[src/rtl/mux4_port_arbiter.sv]
`default_nettype none
// ============================================================================
// Module   : mux4_port_arbiter
// Purpose  : Round-robin arbiter sharing one 4-input resource port among four
//            requesters. Drives the 2-bit select of the shared 4:1 datapath
//            mux and a one-hot grant; a grant is held until the resource
//            reports completion (done) or the requester drops its request.
// Options  : ARB_TIMEOUT_EN - when defined, a grant held TIMEOUT_CYCLES cycles
//            without done is forcibly released and timeout_err pulses for the
//            release cycle. When undefined no hold counter exists and
//            timeout_err is tied low.
// Revision : 1.0 - initial release
// ============================================================================
module mux4_port_arbiter #(
  parameter int TIMEOUT_CYCLES = 16,
  parameter int CNT_W          = 5
) (
  input  logic       clk,
  input  logic       rst_n,
  input  logic [3:0] req,
  input  logic       done,
  output logic [3:0] grant,
  output logic [1:0] sel,
  output logic       busy,
  output logic       timeout_err
);

  typedef enum logic [1:0] {
    IDLE    = 2'd0,
    GRANT   = 2'd1,
    RELEASE = 2'd2
  } state_t;

  state_t     state;
  state_t     state_nxt;
  logic [3:0] grant_nxt;
  logic [1:0] sel_nxt;
  logic       busy_nxt;
  logic [1:0] last_ptr;
  logic [1:0] last_ptr_nxt;
  logic [1:0] winner;
  logic       found;
  logic       release_now;

  // The hold counter must be able to represent TIMEOUT_CYCLES-1.
  generate
    if ((2 ** CNT_W) <= TIMEOUT_CYCLES) begin : g_cfg_check
      $error("mux4_port_arbiter: CNT_W too small for TIMEOUT_CYCLES");
    end
  endgenerate

  // Rotating priority scan: start one past the last served requester.
  always_comb begin
    winner = 2'd0;
    found  = 1'b0;
    for (int i = 1; i <= 4; i++) begin
      if (!found && req[last_ptr + 2'(i)]) begin
        winner = last_ptr + 2'(i);
        found  = 1'b1;
      end
    end
  end

`ifdef ARB_TIMEOUT_EN
  logic [CNT_W-1:0] hold_cnt;
  logic             timeout_hit;

  assign timeout_hit = (hold_cnt == CNT_W'(TIMEOUT_CYCLES - 1));
  assign release_now = (state == GRANT) && (done || !req[sel] || timeout_hit);

  // Hold counter runs only while a grant is held; the error pulse marks a
  // release caused purely by the timeout (done or abandon take precedence).
  always_ff @(posedge clk) begin
    if (!rst_n) begin
      hold_cnt    <= '0;
      timeout_err <= 1'b0;
    end else begin
      timeout_err <= release_now && timeout_hit && !done && req[sel];
      if (state == GRANT && !release_now) begin
        hold_cnt <= hold_cnt + 1'b1;
      end else begin
        hold_cnt <= '0;
      end
    end
  end
`else
  assign release_now = (state == GRANT) && (done || !req[sel]);
  assign timeout_err = 1'b0;
`endif

  // State and registered outputs.
  always_ff @(posedge clk) begin
    if (!rst_n) begin
      state    <= IDLE;
      grant    <= 4'b0000;
      sel      <= 2'd0;
      busy     <= 1'b0;
      last_ptr <= 2'd3;
    end else begin
      state    <= state_nxt;
      grant    <= grant_nxt;
      sel      <= sel_nxt;
      busy     <= busy_nxt;
      last_ptr <= last_ptr_nxt;
    end
  end

  // Next-state and next-output logic; sel only moves when a new grant issues.
  always_comb begin
    state_nxt    = state;
    grant_nxt    = grant;
    sel_nxt      = sel;
    busy_nxt     = busy;
    last_ptr_nxt = last_ptr;
    case (state)
      IDLE: begin
        if (|req) begin
          grant_nxt = 4'b0001 << winner;
          sel_nxt   = winner;
          busy_nxt  = 1'b1;
          state_nxt = GRANT;
        end
      end
      GRANT: begin
        if (release_now) begin
          grant_nxt    = 4'b0000;
          busy_nxt     = 1'b0;
          last_ptr_nxt = sel;
          state_nxt    = RELEASE;
        end
      end
      RELEASE: begin
        state_nxt = IDLE;
      end
      default: begin
        state_nxt = IDLE;
        grant_nxt = 4'b0000;
        busy_nxt  = 1'b0;
      end
    endcase
  end

endmodule
`default_nettype wire

[config.mk]
export PLATFORM = ihp-sg13g2
export DESIGN_NAME = mux4_port_arbiter
export DESIGN_NICKNAME = d
export VERILOG_FILES = /design/src/rtl/mux4_port_arbiter.sv
export SDC_FILE = /design/constraint.sdc
export NUM_CORES = 1
export LEC_CHECK = 0
export BUFFER_PORTS_ARGS = -buffer_cell sg13g2_buf_2
export CAP_MARGIN = 0
export CORE_AREA = 30 30 93 96
export CTS_CLUSTER_SIZE = 4
export DETAILED_ROUTE_END_ITERATION = 16
export DIE_AREA = 0 0 123 126
export PLACE_DENSITY = 0.45
export SYNTH_ARGS = -nofsm -noshare
export SYNTH_HDL_FRONTEND = slang
export SYNTH_SLANG_ARGS = --single-unit
[constraint.sdc]
create_clock -name clk -period 3.2 [get_ports clk]
set_clock_uncertainty 0.2 [all_clocks]
set_input_delay 0.64 -clock clk [delete_from_list [all_inputs] [get_ports clk]]
set_output_delay 0.64 -clock clk [all_outputs]
set_load 0.01 [all_outputs]
==> After elaboration in Yosys (flattened, before gate mapping) <==
Index checks and enable logic that the tools add are counted.
{ "word_totals": {"out_inout_bits": 8, "latch_bits": 0, "mem_bits_rw": 0, "word_cells": 60, "ff_bits": 11, "in_bits": 7, "memories": 0, "mem_bits_ro": 0} }
{ "classes": {"addsub": 3, "n_mul": 0, "n_reduce_logical": 15, "n_eq_ne": 4, "muxes": 26, "n_bitwise": 1, "div": 0, "n_shift": 1, "magnitude_cmp": 5} }
{ "ops": {"columns": ["cell", "count"], "rows": [
  ["$lt 2x3->1 const B", 5],
  ["$mux 2", 6],
  ["$pmux 4 s3", 1],
  ["$bmux 1 s2", 5],
  ["$mux 1", 10],
  ["$mux 4", 2],
  ["$reduce_and 2->1", 3],
  ["$add 2x2->2 const B", 2],
  ["$logic_and 1x1->1", 4],
  ["$logic_not 1->1", 4],
  ["$ne 2x2->1 const B", 2],
  ["$pmux 2 s2", 1],
  ["$reduce_or 4->1", 1],
  ["$shl 1x2->4 const A", 1],
  ["$pmux 1 s3", 1],
  ["$reduce_and 3->1", 1],
  ["$add 2x1->2 const B", 1],
  ["$eq 2x1->1 const B", 1],
  ["$eq 2x2->1 const B", 1],
  ["$logic_not 2->1", 1],
  ["$logic_or 1x1->1", 1],
  ["$not 1->1", 1]
]} }

==> Logic depth before layout (Yosys ltp) <==
Gate-level depths: netlist of run 1.
{ "logic_depth": {"ltp_word": 16, "ltp_mapped": 5, "mapped_depth_nobuf": 5} }

==> Worst setup path before layout of run 1 <==
OpenSTA, ideal clock, no wires.
{ "synth_timing": {"path_kind": "input-to-reg", "startpoint": "in req[1]", "endpoint": "reg grant[0]", "stages": 5, "setup_time_ns": 0.117, "required_ns": 2.883, "n_path_buf": 0, "setup_slack_ns": 1.663, "arrival_ns": 1.220, "path_cell_list": "mux2_1 > a22oi_1 > o21ai_1 > and3_1 > a21o_1"} }
{ "synth_via": {"elab_chain_len": 15, "elab_cells_between_ends": 33, "cone_classes": "eq/ne: 2; shift: 1; mux: 19; reduce/logical: 11"} }
{ "synth_lines": {"columns": ["element", "line_no", "rtl"], "rows": [
  ["start: declaration", "20", "input logic [3:0] req,"],
  ["$bmux 1 s2", "57", "if (!found && req[last_ptr + 2'(i)]) begin"],
  ["$mux 1 (implied by the code)", "57", null],
  ["$mux 1", "57", null],
  ["$logic_not 1->1", "57", null],
  ["$logic_and 1x1->1", "57", null],
  ["$mux 1", "57", null],
  ["$logic_not 1->1", "57", null],
  ["$logic_and 1x1->1", "57", null],
  ["$mux 1", "57", null],
  ["$logic_not 1->1", "57", null],
  ["$logic_and 1x1->1", "57", null],
  ["$mux 2", "57", null],
  ["$shl 1x2->4", "118", "grant_nxt = 4'b0001 << winner;"],
  ["$mux 4", "117", "if (|req) begin"],
  ["$pmux 4 s3", "115", "case (state)"],
  ["end signal: assignment", "101", "grant <= grant_nxt;"],
  ["end: declaration", "22", "output logic [3:0] grant,"]
]} }
Parallel ways exist; a longest one is shown, timed or not. The select of a mux whose other input is x is not followed.
A chain may end at the register's enable or synchronous reset.

==> Worst setup path in the final report of run 1 <==
{ "layout_timing": {"startpoint": "in req[3]", "endpoint": "reg grant[3]"} }
The elaborated chain is that of the path after synthesis.

==> flow_summary.toml, run 1 <==
[run_status]
status = "complete, no violations"

[die]
die_y_um = 126
nWellTaps = 0
num_io_pins = 15
coreArea_sq_um = 4010
start_util = 0.269
design.die.area_sq_um = 15500
die_x_um = 123
rows = 17

[sta]
fanout_violations = 0
hold_violations = 0
period_minus_slack_ns = 1.60
setup_viol = 0
timing.slew.headroom = 0.885
fin_tns_setup_ns = 0
period_share = 0.500
rsz0062_at_grt = "no"
max_freq_mhz = 626
hold-worst-slack_ns = 0.0923
final_max_slew_viol_count = 0
worst_slew_pin_slew_ns = 0.289

[synthesis]
yosysWarnings = 1
yosysUniqueCellTypes = 23
yosysTopAreaCell = "dfrbpq_1"
yosysSeqAreaShare = 0.499
syn_inst = 67
synth_top_area_frac = 0.499
postSynthRegisterBits = 11
synth_area_leaders = "dfrbpq_1 50%, o21ai_1 5.9%, nor2_1 5.4%"
post_synth.cell_area_avg_sq_um = 16.1
netlist_area_sq_um = 1080

[grt]
gr-total-overflow = 0
antenna_found_initial = 0
track_usage = 0.0206
grt_pass1_vias = 553
grt_max_degree = 9
grt_pass1_wl_um = 3420

[detailed_routing]
wl_per_cell_um = 23.2
ant_nets = 0
drt_iter0_markers = 24
vias = 528
drc_errors = 0
detail_route.vias_per_cell = 5.62
firstDrtPassIters = 3
wirelength_um = 2180

[final_layout]
area_delta_synth_final_pct = 20.7
drive_gt1_frac = 0.170
nFillCells = 281
diodes = 0
fin_nets = 102

[critical_path]
cp-end-kind = "flop"
crit_fanout = 6
cp.arrival_ns = 1.45
crit_buf_inv = 1
worst_setup_path_start_kind = "input pin"
cpMaxStageDelayCell = "o21ai_1"
path_delay_family = "compound AO/OA/AOI/OAI gates"
cp_cell_sequence = "buf_2 > nor2b_1 > a21oi_1 > o21ai_1 > and4_1 > a21o_1"
crit_required_ns = 3.05
crit_type = "input pin to flop"
critPathMaxStageDelay_ns = 0.26

[clock_network]
root_buffer = "buf_2"
post_cts_resized = 0
worst_skew_pair.late_latency_ns = 0.16
htreeDepth = 1
numCtsBuffers = 3
cts.clk_slew.worst_paths_ns = 0.06
cts_hold_buf = 0
clockBufferDepth = 2
cts_tree = "done"
postCtsSetupBuffers = 0
cts.sinks = 11

[place]
place_hpwl_um = 1840
io_buffers = 13
gp_congestion = 0.507

[pwr]
p_per_area_nw_per_um2 = 242
p_leak_nw = 171
ir_worst_vdd_uv = 2030

[job]
maxCapViolCount = 0

[hold_path]
hold_path.class = "flop to flop"
==> routing by layer <==
layer	routed length (um)	part of all wire	GRT usage	up-vias
Metal5	0	0	0	-
Metal4	10	0.0046	0	0
Metal3	1080	0.49	0.0342	4
Metal2	1100	0.50	0.0499	235
Metal1	-	-	-	289
==> metrics by stage <==
stage                     total power, mW   util  area, sq um  instances  setup slack [ns]
final                               0.315  0.325         1300         94              1.60
after global routing                0.332  0.325         1300         94              1.54
after CTS                           0.320  0.325         1300         94              1.61
after detailed placement            0.272  0.317         1270         90              1.42
after global placement              0.272  0.317         1270         90              1.44
after floorplan                     0.249      -         1150         77              1.66
==> placed cells by master, fill, tap and decap left out, types with 2 or more instances in the layout <==
cell type,n
tiehi,11
and4_1,2
dfrbpq_1,11
mux2_1,3
nor2_1,8
nor3_1,2
o21ai_1,7
inv_1,4
and2_1,2
a22oi_1,3
nand2b_1,2
a21o_1,3
buf_2,16
nor2b_1,3
a21oi_1,5
nand2_1,4
==> worst paths after layout <==
kind / from / end / slack [ns] / cells after the start
worst max register to register: sel[1] / last_ptr[1] / 1.88 / 5
worst min-delay path: state[1] / state[0] / 0.09 / 1
worst max-delay path: req[3] / grant[3] / 1.60 / 6
worst min register to register: state[1] / state[0] / 0.09 / 1
==> synthesized netlist by cell type (all sizes together) <==
master,n
dfrbpq,11
nor2,8
o21ai,7
a21oi,5
nand2,4
a21o,3
a22oi,3
inv,3
mux2,3
nor2b,3
and2,2
and4,2
nand2b,2
nor3,2
and3,1
buf,1
nand3,1
nand3b,1
nand4,1
nor4,1
or4,1
tiehi,1
tielo,1
==> worst register-to-register path, stage by stage, from the launching register on <==
cell and delay (ns):
dfrbpq_1 0.25, mux2_1 0.19, a22oi_1 0.15, nand3b_1 0.21, and2_1 0.13, o21ai_1 0.08
==> state kept, by name (all words and copies together), names as in the netlist <==
register and cells:
busy 1, state 2, sel 2, last_ptr 2
grant 4
==> report_power, final <==
part	total, mW	switching, mW	internal, mW
Sequential	0.211	0.00841	0.203
Clock	0.0469	0.0271	0.0196
Combinational	0.0568	0.0318	0.0250
Total	0.315	0.0673	0.247
==> area by class of cell <==
class / count / area (sq um) / area share
Clock buffer: 3 / 27.2 / 0.0209
Timing Repair Buffer: 14 / 125 / 0.0961
Multi-Input combinational cell: 50 / 503 / 0.386
Inverter: 3 / 16.3 / 0.0125
Clock inverter: 1 / 5.44 / 0.00418
Sequential cell: 11 / 539 / 0.414
Tie cell: 12 / 87.1 / 0.0669
==> kinds of logic after synthesis <==
logic type | after synthesis | synth area share
compound gates | 18 | 0.166
mux | 3 | 0.0504
buf+inv | 4 | 0.0219
other cells | 2 | 0.0134
simple gates | 29 | 0.249
flops | 11 | 0.499
No activity file was read; power rests on OpenSTA's default activity.
==> inputs of run 2 (changes only) <==
- ABC_AREA: unset -> 1
- CORE_AREA: 30 30 93 96 -> unset
- CORE_MARGIN: unset -> 30
- CORE_UTILIZATION: unset -> 30
- DIE_AREA: 0 0 123 126 -> unset
- PLACE_DENSITY: 0.45 -> 0.48
- clock period: 3.2 -> 1.37 ns (I/O delays scaled with it)
==> run 2 against run 1 <==
  * Combinational power grew to 8.1 times the previous value
  * Register-to-register slack worse by 1.9 ns
  * Die area is 10% higher
  * The flow now finishes with violations (setup timing)
  * Hold slack worse by 0.024 ns
  * Clock power grew to 3.3 times the previous value
  * Routed wire length is 43% higher
==> flow_summary.toml, run 2 <==
[synthesis]
yosysWarnings = 1
yosysMostFrequentCell = "nand2_1"
synth_compound_area_frac = 0.103
postSynthRegisterBits = 11
netlist_area_sq_um = 1500
yosysTopAreaCell = "dfrbpq_1"
syn_inst = 127
ys.flop_type = "dfrbpq_1"
yosysUniqueCellTypes = 19
synth_common_cells = "37 x nand2_1, 17 x inv_1, 15 x nor2_1"
synthSimpleGateAreaFrac = 0.412
synth_xor_area_frac = 0.0194
synth_top_area_frac = 0.360
yosysSeqAreaShare = 0.360
synth_comb_area_leader = "simple AND/OR/NAND/NOR gates"
synth_mux_area_frac = 0
synth_area_leaders = "dfrbpq_1 36%, nand2_1 18%, nor2_1 7.3%"
post_synth.cell_area_avg_sq_um = 11.8

[sta]
period_share = 1.01
rsz0062_at_grt = "yes"
fanout_violations = 0
max_freq_mhz = 720
final.setup.worst_slack_ns = -0.0189
setup_viol = 2
final_max_slew_viol_count = 0
timing.slew.headroom = 0.922
hold-worst-slack_ns = 0.0681
period_minus_slack_ns = 1.39
hold_violations = 0
worst_slew_pin_slew_ns = 0.195

[die]
start_util = 0.314
die_y_um = 131
num_io_pins = 15
rows = 18
nWellTaps = 0
die_x_um = 131
coreArea_sq_um = 4770
design.die.area_sq_um = 17100

[detailed_routing]
wl_per_cell_um = 17.3
ant_nets = 0
routed-wl-metal3_um = 1220
vias = 858
wirelength_um = 3130
wl_metal2_um = 1890
drc_errors = 0
detail_route.vias_per_cell = 4.74
firstDrtPassIters = 4
drt_iter0_markers = 41
metal4_length_um = 16

[final_layout]
area_delta_synth_final_pct = 35.4
largest_reg_flops = 4
mostFrequentLayoutCell = "nand2_1"
largest-register = "grant"
diodes = 0
final_cell_mix = "31 x nand2_1, 25 x buf_1, 16 x inv_1"
fin_nets = 189
final_area_sq_um = 2030
drive_gt1_frac = 0.276

[hold_path]
whs_endpoint = "grant[0]"
worstHoldStart = "rst_n"
hold_path.class = "input pin to flop"
whs_path_depth = 2

[clock_network]
clockBufferDepth = 2
cts_tree = "done"
cts.sinks = 11
cts.clk_slew.worst_paths_ns = 0.05
numCtsBuffers = 3
cts_hold_buf = 0
worst_skew_pair.late_latency_ns = 0.17
htreeDepth = 1
root_buffer = "buf_4"

[run_status]
violations = "setup timing"
status = "finished, violations left"

[place]
gp_congestion = 0.486
io_buffers = 13
placement.cell_area_sq_um = 1830
post-place-ws_ns = -0.137
place_hpwl_um = 2660

[critical_path]
rr_endpoint = "grant[3]"
r2r_slack_ns = -0.02
cp-end-kind = "flop"
crit_type = "flop to flop"
r2r-start = "last_ptr[0]"
crit_fanout = 3
crit_required_ns = 1.22
cp.arrival_ns = 1.23
worst_setup_path_start_kind = "flop"
reg2regPathDepth = 10

[grt]
antenna_found_initial = 0
gr-total-overflow = 0
track_usage = 0.0265
grt_max_degree = 8
grt_pass1_wl_um = 5310
grt_pass1_vias = 942

[pwr]
p_leak_nw = 175
p_per_area_nw_per_um2 = 567
total_power_mw = 1.15
ir_worst_vdd_uv = 5580

[job]
maxCapViolCount = 0
## run 2: cell types whose count changed after synthesis, sizes merged, moves of 2 or more
cell,before,now
nand3,1,6
nand2,4,42
and4,2,0
a22oi,3,0
o21ai,7,5
a21oi,5,12
a21o,3,0
inv,3,17
mux2,3,0
and2,2,0
nor2,8,20
## run 2: layout make-up
class / instances / area, sq um
sequential: 11 / 541
fill: 329 / 2740
multi-input combinational: 95 / 876
timing repair buffer: 42 / 379
clock buffer: 3 / 43.5
clock inverter: 1 / 5.44
inverter: 17 / 96.2
tie: 12 / 87.1
## run 2: how the worst max path moves through the flow
stage	from	to	slack, ns	cells after the start
floorplan	last_ptr[0]	grant[1]	0.1	10
global placement	req[2]	grant[2]	-0.12	9
detailed placement	req[2]	grant[2]	-0.14	9
CTS	last_ptr[0]	grant[1]	-0.008	11
global route	last_ptr[0]	grant[1]	-0.13	12
finish	last_ptr[0]	grant[3]	-0.02	10
## run 2: power breakdown
group / switching [mW] / internal (mW)
combinational: 0.256 / 0.206
clock: 0.0742 / 0.0828
sequential: 0.0292 / 0.501
total: 0.359 / 0.790
## run 2: cells by family (layout without fill, tap and decap cells)
family	Yosys count	count (layout)
other	2	12
and+or+nand+nor	76	76
DFF	11	11
buffers and inverters	19	63
xor gates and xnor gates	2	2
AOI/OAI and AO/OA	17	17
## run 2: timing repair
item	CTS	global route
pin swaps	1	11
setup buffers	1	3
hold endpoints to repair	0	0
gates resized for setup	7	18
setup endpoints to repair	6	6
## run 2: metal layers
metal / share of wire / GRT usage / vias up
Metal1: - / - / 497
Metal2: 0.60 / 0.0705 / 357
Metal3: 0.39 / 0.0391 / 4
Metal4: 0.0051 / 0 / 0
Metal5: 0 / 0 / -
## run 2: stage by stage
| step | cells | util | TNS [ns] |
|---|---|---|---|
| after global placement | 174 | 0.384 | -0.468 |
| after CTS | 179 | 0.404 | -0.0109 |
| after floorplan | 137 | - | 0 |
| after detailed placement | 174 | 0.384 | -0.537 |
| after global routing | 181 | 0.425 | -0.620 |
| final | 181 | 0.425 | -0.0340 |
## run 2: critical path: stages, from the launching register on
cell and delay [ns]:
dfrbpq_2 0.22, buf_8 0.09, xor2_1 0.17, nor2_2 0.08
nor2_2 0.08, nand3_1 0.08, nand2_1 0.05, nand2_2 0.06
nor2_2 0.10, nand2_1 0.07, a21oi_1 0.07
==> inputs of run 3 (changes only) <==
- CORE_AREA: unset -> 30 30 93 96
- CORE_MARGIN: 30 -> unset
- CORE_UTILIZATION: 30 -> unset
- DIE_AREA: unset -> 0 0 123 126
- PLACE_DENSITY: 0.48 -> 0.59
==> run 3 against run 2 <==
  * Global-route usage up 0.11 points
  * Critical path type unchanged
  * Largest cell class unchanged
  * Hold slack worse by 0.00095 ns
  * Final cell count down 5.0%
  * Cell area down 6.4%
  * Highest routed layer unchanged
  * The run still ends with setup timing unresolved
==> flow_summary.toml, run 3 (same netlist as run 2, synthesis figures left out) <==
[critical_path]
crit_type = "flop to flop"
worst_setup_path_start_kind = "flop"
cp.arrival_ns = 1.24
cp-end-kind = "flop"
r2r-start = "last_ptr[1]"
crit_required_ns = 1.21
path_delay_family = "simple AND/OR/NAND/NOR gates"
crit_fanout = 4
reg2regPathDepth = 9
critPathMaxStageDelay_ns = 0.24
crit_buf_inv = 0
rr_endpoint = "grant[3]"
cpMaxStageDelayCell = "dfrbpq_1"
cp_cell_sequence = "xor2_1 > nor2_2 > nor2_2 > nand3_1 > nand2_1 > nand2_2 > nor2_2 > nand2_1 > a21oi_1"
r2r_slack_ns = -0.03
cpMostUsedCell = "nor2_2"

[sta]
final_max_slew_viol_count = 0
timing.slew.headroom = 0.917
period_minus_slack_ns = 1.40
hold-worst-slack_ns = 0.0671
rsz0062_at_grt = "yes"
final.setup.worst_slack_ns = -0.0256
hold_violations = 0
period_share = 1.02
worst_slew_pin_slew_ns = 0.208
setup_viol = 3
fanout_violations = 0
max_freq_mhz = 717

[detailed_routing]
drt_iter0_markers = 34
wirelength_um = 3080
ant_nets = 0
detail_route.vias_per_cell = 4.97
vias = 854
drc_errors = 0
firstDrtPassIters = 4
wl_per_cell_um = 17.9

[place]
io_buffers = 13
place_inst = 168
gp_congestion = 0.477
place_hpwl_um = 2600

[clock_network]
clockBufferDepth = 2
worst_skew_pair.late_latency_ns = 0.17
cts_hold_buf = 0
root_buffer = "buf_2"
cts.clk_slew.worst_paths_ns = 0.06
numCtsBuffers = 3
htreeDepth = 1
cts.sinks = 11
cts_tree = "done"
postCtsSetupBuffers = 0

[die]
coreArea_sq_um = 4010
num_io_pins = 15
start_util = 0.374
design.die.area_sq_um = 15500
rows = 17
die_x_um = 123
die_y_um = 126
nWellTaps = 0

[grt]
gr-total-overflow = 0
track_usage = 0.0276
grt_max_degree = 7
grt_pass1_vias = 816
antenna_found_initial = 0
grt_pass1_wl_um = 4880

[run_status]
violations = "setup timing"
status = "finished, violations left"

[final_layout]
mostFrequentLayoutCell = "nand2_1"
fin_nets = 180
nFillCells = 272
fin_cells = 172
final_cell_mix = "33 x nand2_1, 19 x buf_2, 16 x inv_1, 16 x buf_1"
utilization = 0.474
drive_gt1_frac = 0.267
diodes = 0
largest_reg_flops = 4
largest-register = "grant"
area_delta_synth_final_pct = 26.8

[pwr]
total_power_mw = 1.05
p_leak_nw = 134
p_per_area_nw_per_um2 = 555
ir_worst_vdd_uv = 5020

[hold_path]
whs_path_depth = 2
hold_path.class = "input pin to flop"
whs_endpoint = "grant[0]"
worstHoldStart = "rst_n"

[job]
maxCapViolCount = 0
==> run 3: cell types whose count changed in the layout (fill, tap and decap cells not counted) <==
cell	previous run	this run
buf_2	14	19
a21oi_1	8	10
buf_1	25	16
buf_4	3	0
a21oi_2	4	2
nand2_2	11	9
buf_8	3	1
nand2_1	31	33
==> run 3: how the worst max path moves through the flow <==
stage,depth (start not counted),startpoint,endpoint,slack [ns]
2_1_floorplan,10,last_ptr[0],grant[1],0.1
3_3_place_gp,9,req[2],grant[2],-0.13
3_5_place_dp,9,req[2],grant[2],-0.11
4_1_cts,10,last_ptr[0],grant[3],-0.006
5_1_grt,10,last_ptr[0],grant[2],-0.11
6_report,9,last_ptr[1],grant[3],-0.03
==> run 3: final cells by class <==
cell class	count	area, sq um	area share
multi-input cells	95	858	0.452
flip-flops and latches	11	541	0.285
repair buffers	33	285	0.150
inverters	17	96.2	0.0506
tie cells	12	87.1	0.0458
clock buffers	3	27.2	0.0143
clock inverters	1	5.44	0.00287
==> run 3: power by group <==
| group | switching [mW] | internal [mW] |
|---|---|---|
| logic | 0.239 | 0.171 |
| registers | 0.0312 | 0.499 |
| clock network | 0.0682 | 0.0460 |
| total | 0.338 | 0.715 |
==> run 3: metrics by stage <==
step	setup WS, ns	TNS, ns	area, sq um
after floorplan	0.0960	0	1570
after global placement	-0.125	-0.501	1780
after detailed placement	-0.114	-0.533	1780
after CTS	-0.00595	-0.00595	1850
after global routing	-0.106	-0.509	1900
final	-0.0256	-0.0582	1900
==> run 3: worst reg2reg max path, stage delays in order, from the launching register on <==
cell and delay (ns):
dfrbpq_1 0.24, xor2_1 0.23, nor2_2 0.10, nor2_2 0.08, nand3_1 0.08, nand2_1 0.06, nand2_2 0.07, nor2_2 0.08
nand2_1 0.06, a21oi_1 0.07
==> run 3: what timing repair did <==
action,in CTS,in global routing
resized for setup,7,13
pin swaps,1,2
setup endpoints to repair,6,6
==> run 3: per-layer routing <==
metal	wire length [um]	global-route usage	up-vias
Metal1	-	-	479
Metal2	1950	0.0866	358
Metal3	1060	0.0311	17
Metal4	73	0	0
Metal5	0	0	-
